**src/rtl/alsu_pkg.sv**
```systemverilog
// Shared ALSU scheduler definitions: command field layout, opcodes, idle command, invalid check.
package alsu_pkg;
  localparam int CMD_W     = 16;
  localparam int ALSU_LAT  = 2;
  localparam int TAG_DEPTH = ALSU_LAT + 1;

  localparam int A_LSB      = 0;
  localparam int B_LSB      = 3;
  localparam int OP_LSB     = 6;
  localparam int CIN_BIT    = 9;
  localparam int SERIAL_BIT = 10;
  localparam int DIR_BIT    = 11;
  localparam int RED_A_BIT  = 12;
  localparam int RED_B_BIT  = 13;
  localparam int BYP_A_BIT  = 14;
  localparam int BYP_B_BIT  = 15;

  localparam logic [2:0] OP_AND   = 3'd0;
  localparam logic [2:0] OP_XOR   = 3'd1;
  localparam logic [2:0] OP_ADD   = 3'd2;
  localparam logic [2:0] OP_MUL   = 3'd3;
  localparam logic [2:0] OP_SHIFT = 3'd4;
  localparam logic [2:0] OP_ROT   = 3'd5;

  // AND of zeros: keeps the ALSU result at 0 on cycles with nothing to issue.
  localparam logic [CMD_W-1:0] IDLE_CMD = '0;

  typedef struct packed {
    logic valid;
    logic id;
    logic invalid;
  } tag_t;

  function automatic logic cmd_invalid(input logic [CMD_W-1:0] cmd);
    logic [2:0] op;
    op = cmd[OP_LSB +: 3];
    return (((cmd[RED_A_BIT] | cmd[RED_B_BIT]) & (op[1] | op[2])) | (op[1] & op[2]))
           & ~cmd[BYP_A_BIT] & ~cmd[BYP_B_BIT];
  endfunction
endpackage

```
**src/rtl/alsu_rr_arb.sv**
```systemverilog
// Two-way round-robin arbiter; with ALSU_SCHED_LOCK_EN a requester can hold the grant
// across commands until it accepts one with its lock bit low.
module alsu_rr_arb (
  input  logic       clk,
  input  logic       rst,
  input  logic [1:0] valid,
  input  logic [1:0] lock,
  input  logic       accept,
  output logic [1:0] grant
);
  logic last_reg;
  logic winner;

`ifdef ALSU_SCHED_LOCK_EN
  logic locked_reg;
  logic owner_reg;
`else
  logic unused_lock;
  assign unused_lock = ^lock;
`endif

  always_comb begin
    winner = (valid == 2'b11) ? ~last_reg : valid[1];
`ifdef ALSU_SCHED_LOCK_EN
    if (locked_reg) winner = owner_reg;
`endif
    grant = 2'b00;
    grant[winner] = valid[winner];
  end

  // Pointer starts at 1 so requester 0 wins the first contention.
  always_ff @(posedge clk or posedge rst) begin
    if (rst) begin
      last_reg <= 1'b1;
`ifdef ALSU_SCHED_LOCK_EN
      locked_reg <= 1'b0;
      owner_reg  <= 1'b0;
`endif
    end else if (accept) begin
      last_reg <= winner;
`ifdef ALSU_SCHED_LOCK_EN
      locked_reg <= lock[winner];
      owner_reg  <= winner;
`endif
    end
  end
endmodule

```
**src/rtl/alsu_sched.sv**
```systemverilog
// Two-requester ALSU command scheduler: issues one command per cycle and returns tagged
// results ALSU_LAT+2 cycles after accept. Burst locking enabled by ALSU_SCHED_LOCK_EN.
module alsu_sched
  import alsu_pkg::*;
(
  input  logic             clk,
  input  logic             rst,
  input  logic [1:0]       req_valid,
  output logic [1:0]       req_ready,
  input  logic [1:0]       req_lock,
  input  logic [CMD_W-1:0] req_cmd0,
  input  logic [CMD_W-1:0] req_cmd1,
  output logic [CMD_W-1:0] alsu_cmd,
  input  logic [5:0]       alsu_out,
  output logic             rsp_valid,
  output logic             rsp_id,
  output logic [5:0]       rsp_data,
  output logic             rsp_invalid
);
  logic [1:0]       grant;
  logic             accept;
  logic             accept_id;
  logic [CMD_W-1:0] sel_cmd;
  tag_t             tag_in;
  tag_t             tag_end;
  tag_t             tag_reg [TAG_DEPTH];

  alsu_rr_arb u_arb (
    .clk    (clk),
    .rst    (rst),
    .valid  (req_valid),
    .lock   (req_lock),
    .accept (accept),
    .grant  (grant)
  );

  assign req_ready = rst ? 2'b00 : grant;
  assign accept    = |(req_valid & req_ready);
  assign accept_id = grant[1];
  assign sel_cmd   = accept_id ? req_cmd1 : req_cmd0;

  always_comb begin
    tag_in         = '0;
    tag_in.valid   = accept;
    tag_in.id      = accept_id;
    tag_in.invalid = accept & cmd_invalid(sel_cmd);
  end

  always_ff @(posedge clk or posedge rst) begin
    if (rst) begin
      alsu_cmd <= IDLE_CMD;
    end else begin
      alsu_cmd <= accept ? sel_cmd : IDLE_CMD;
    end
  end

  // Tags travel alongside the command through the ALSU's input and output registers.
  always_ff @(posedge clk or posedge rst) begin
    if (rst) begin
      for (int i = 0; i < TAG_DEPTH; i++) tag_reg[i] <= '0;
    end else begin
      tag_reg[0] <= tag_in;
      for (int i = 1; i < TAG_DEPTH; i++) tag_reg[i] <= tag_reg[i-1];
    end
  end

  assign tag_end = tag_reg[TAG_DEPTH-1];

  always_ff @(posedge clk or posedge rst) begin
    if (rst) begin
      rsp_valid   <= 1'b0;
      rsp_id      <= 1'b0;
      rsp_data    <= '0;
      rsp_invalid <= 1'b0;
    end else begin
      rsp_valid <= tag_end.valid;
      if (tag_end.valid) begin
        rsp_id      <= tag_end.id;
        rsp_invalid <= tag_end.invalid;
        rsp_data    <= tag_end.invalid ? 6'd0 : alsu_out;
      end
    end
  end
endmodule

```
**config.mk**
```make
export PLATFORM = asap7
export DESIGN_NAME = alsu_sched
export DESIGN_NICKNAME = d
export VERILOG_FILES = /design/src/rtl/alsu_pkg.sv /design/src/rtl/alsu_rr_arb.sv /design/src/rtl/alsu_sched.sv
export SDC_FILE = /design/constraint.sdc
export NUM_CORES = 1
export LEC_CHECK = 0
export BUFFER_PORTS_ARGS = -buffer_cell BUFx2_ASAP7_75t_R
export CORE_ASPECT_RATIO = 0.9
export CORE_MARGIN = 1
export CORE_UTILIZATION = 53
export CORNER = TC
export CTS_BUF_LIST = BUFx4_ASAP7_75t_R BUFx8_ASAP7_75t_R BUFx16f_ASAP7_75t_R
export DETAILED_ROUTE_END_ITERATION = 16
export PLACE_DENSITY = 0.95
export SETUP_SLACK_MARGIN = 10.0
export SLEW_MARGIN = 20
export SYNTH_ARGS = -nofsm -noshare
export SYNTH_HDL_FRONTEND = slang
export SYNTH_SLANG_ARGS = --single-unit
```
**constraint.sdc**
```tcl
# times in ps, capacitances in fF
create_clock -name clk -period 510 [get_ports clk]
set_clock_uncertainty 20 [all_clocks]
set_input_delay 25.5 -clock clk [delete_from_list [all_inputs] [get_ports clk]]
set_output_delay 25.5 -clock clk [all_outputs]
set_load 1 [all_outputs]
```
==> impl_metrics.py <==
metrics = {
    "status": {
        "status": "finished clean",
    },
    "die": {
        "row_count": 22,
        "start_util_pct": 55.3,
        "die-area_um2": 71.7,
        "dieHeight_um": 8.13,
        "fp.coreArea_um2": 40.1,
        "ios": 71,
        "die_w_um": 8.82,
    },
    "synthesis": {
        "synthTopCellsByCount": "DFFASRHQNx1 (35), INVx1 (33), AND2x2 (32)",
        "netlist_instances": 149,
        "ys_seq_area_share_pct": 59.9,
        "synth_area_leader_cell": "DFFASRHQNx1",
        "syn-mean-instance-area_um2": 0.149,
        "synth_area_leaders": "DFFASRHQNx1 (60%), AND2x2 (13%), INVx1 (6.5%)",
        "async_reset_ff_share_pct": 100,
        "syn-cell-area_um2": 22.2,
        "synth_cell_types": 18,
        "ys.flop_type": "DFFASRHQNx1",
        "ys_ff_latch": 35,
        "yosysMostFrequentCell": "DFFASRHQNx1",
        "yosys_warnings": 1,
        "synth_top_area_share_pct": 59.9,
    },
    "route": {
        "drtIter0Drc": 17,
        "routedWlPerCell_um": 1.36,
        "route.layer.m2.wl_um": 128,
        "drc": 0,
        "wirelength_um": 454,
        "dr.max_layer_used": "M5",
        "first_pass_iters": 3,
        "dr_wl_m4_um": 73,
        "drtAntennaViolNets": 0,
        "vias_per_cell": 5.11,
        "wl_m3_um": 219,
        "vias": 1713,
    },
    "final_layout": {
        "seq_area_um2": 13.3,
        "post-route-cell-area_um2": 33.0,
        "multi_input_area_um2": 6.90,
        "nets": 334,
        "syn2layout_area_growth_pct": 48.8,
        "largest_register_ffs": 16,
        "fill_cells": 176,
        "diodes": 0,
        "drive_above_1_share_pct": 52.9,
    },
    "setup_path": {
        "rrSetupSlack_ps": 217,
        "reg2reg_depth": 7,
        "start_kind": "register",
        "regToRegEndpoint": "tag_reg[6]$_DFF_PP0_",
        "slowest_delay_ps": 79,
        "crit_buf_inv": 2,
        "crit_family": "flip-flops",
        "critPathKind": "register to output port",
        "path_cells": "OAI21x1 -> BUFx3 -> AND3x1 -> BUFx2",
        "slowest_stage": "DFFASRHQNx1",
        "worstPathRequired_ps": 465,
        "cp_data_arrival_time_ps": 254,
        "r2r_start": "u_arb.last_reg$_DFFE_PP1P_",
        "crit_path_max_fanout": 19,
        "cp-end-kind": "output port",
    },
    "hold_path": {
        "hold_path_end": "alsu_cmd[9]$_DFF_PP0_",
        "worstHoldPathCells": 4,
        "hold_start": "req_cmd1[9]",
        "min_path_type": "input port to register",
    },
    "timing": {
        "timing.final.hold_violations": 0,
        "rsz0062_at_grt": "false",
        "timing.final.ws_setup_ps": 211,
        "fin_hold_ws_ps": 1.13,
        "period_share_pct": 58.6,
        "slew_headroom_pct": 63.8,
        "final-setup-viol-count": 0,
        "setup_tns_ps": 0,
        "worst_pin_slew_ps": 116,
        "drv_slew": 0,
        "min_period_ps": 299,
        "timing.fmax_mhz": 3340,
    },
    "global_route": {
        "grt_max_degree": 28,
        "grt_use_total_pct": 8.52,
        "grt_first_pass_wirelength_um": 761,
        "gr-total-overflow": 0,
        "first_global_vias": 1765,
    },
    "clocking": {
        "postCtsSetupBuffers": 0,
        "h-tree-depth": 2,
        "cts_inserted_buffers": 5,
        "cts.hold.buffers_added": 35,
        "post_cts_resize_count": 0,
        "cts.clk_slew.worst_paths_ps": 22,
        "root_buffer": "BUFx4",
        "cts.sinks": 35,
        "cts_tree": "done",
        "clockBufferDepth": 2,
        "insertion_delay_ps": 55,
    },
    "power": {
        "ir_worst_vdd_uv": 2080,
        "comb_power_share_pct": 27.0,
        "pwr-share-seq_pct": 42.6,
        "p_sw_share_pct": 30.4,
        "p_clk_share_pct": 30.4,
        "p_per_area_nw_per_um2": 4930,
        "power_leakage_nw": 21.7,
        "power_switching_w": 0.0000495,
        "p_int_w": 0.000113,
    },
    "job": {
        "cap_violations": 0,
    },
    "place": {
        "placed_area_um2": 29.7,
        "pre_cts_ws_ps": 236,
        "dp_hpwl_um": 329,
        "gp_congestion": 0.509,
        "portBuffers": 68,
    },
}
## worst max-delay path by stage
stage / cells after the start / to / slack (ps) / from
6_report: 4 / req_ready[0] / 211 / u_arb.last_reg$_DFFE_PP1P_
5_1_grt: 4 / req_ready[0] / 203 / u_arb.last_reg$_DFFE_PP1P_
4_1_cts: 4 / req_ready[0] / 212 / u_arb.last_reg$_DFFE_PP1P_
3_5_place_dp: 5 / tag_reg[6]$_DFF_PP0_ / 236 / u_arb.last_reg$_DFFE_PP1P_
3_3_place_gp: 5 / tag_reg[6]$_DFF_PP0_ / 239 / u_arb.last_reg$_DFFE_PP1P_
2_1_floorplan: 4 / alsu_cmd[10]$_DFF_PP0_ / 213 / rst
## worst register-to-register path, stage by stage (launching register included)
cell,delay (ps)
DFFASRHQNx1,79
OAI21x1,28
INVx2,32
OR3x1,37
BUFx2,21
NAND2x1,10
BUFx2,18
AND4x2,32
## power groups by stage
| stage | clock (W) | combinational [W] | sequential [W] |
|---|---|---|---|
| after global routing | 0.0000521 | 0.0000463 | 0.0000696 |
| final | 0.0000495 | 0.0000439 | 0.0000692 |
| after global placement | 0 | 0.0000381 | 0.0000707 |
| after detailed placement | 0 | 0.0000386 | 0.0000710 |
| after CTS | 0.0000497 | 0.0000436 | 0.0000693 |
| after floorplan | 0 | 0.0000256 | 0.0000704 |
## per-stage QoR
| step | total power (W) | cells | util, % |
|---|---|---|---|
| after floorplan | 0.0000959 | 183 | - |
| after global placement | 0.000109 | 292 | 74.0 |
| after detailed placement | 0.000110 | 292 | 74.0 |
| after CTS | 0.000163 | 335 | 82.3 |
| after global routing | 0.000168 | 335 | 82.3 |
| final | 0.000163 | 335 | 82.3 |
## cells in the final DEF, fill, tap and decap left out, types with 2 or more instances in the layout
cell         netlist  routed
AO21x1            16      16
AOI21x1            2       2
NAND2x1            2       2
DFFASRHQNx1       35      35
BUFx3              2       2
AO22x1             7       7
AND3x1             2       2
OR3x1              4       4
OA21x2             2       2
BUFx4              0       6
BUFx2              3     103
OA211x2            2       2
OR2x2              2       2
AND2x2            32      32
TIEHIx1            1      35
INVx2              2       3
INVx1             33      33
## per-layer routing
metal  vias to the layer above  GRT usage (%)
M2                         856           14.5
M6                           0              0
M4                          34           5.90
M1                         699              -
M7                           -              0
M5                           0           4.55
M3                         124           17.2
## logic make-up (layout without fill, tap and decap cells)
logic type / Yosys count / in the layout / synth area share, %
buf+inv: 40 / 148 / 8.82
compound gates: 30 / 30 / 14.0
simple gates: 43 / 43 / 17.1
flops: 35 / 35 / 59.9
other cells: 1 / 35 / 0.197
## cell type report
| type | count | area share (%) |
|---|---|---|
| clock buffer | 6 | 1.86 |
| clock inverter | 2 | 0.442 |
| inverter | 35 | 4.73 |
| multi-input combinational | 73 | 20.9 |
| sequential | 35 | 40.2 |
| tap | 44 | 3.89 |
| tie | 35 | 4.64 |
| timing repair buffer | 105 | 23.3 |
(Power assumes the default switching activity.)
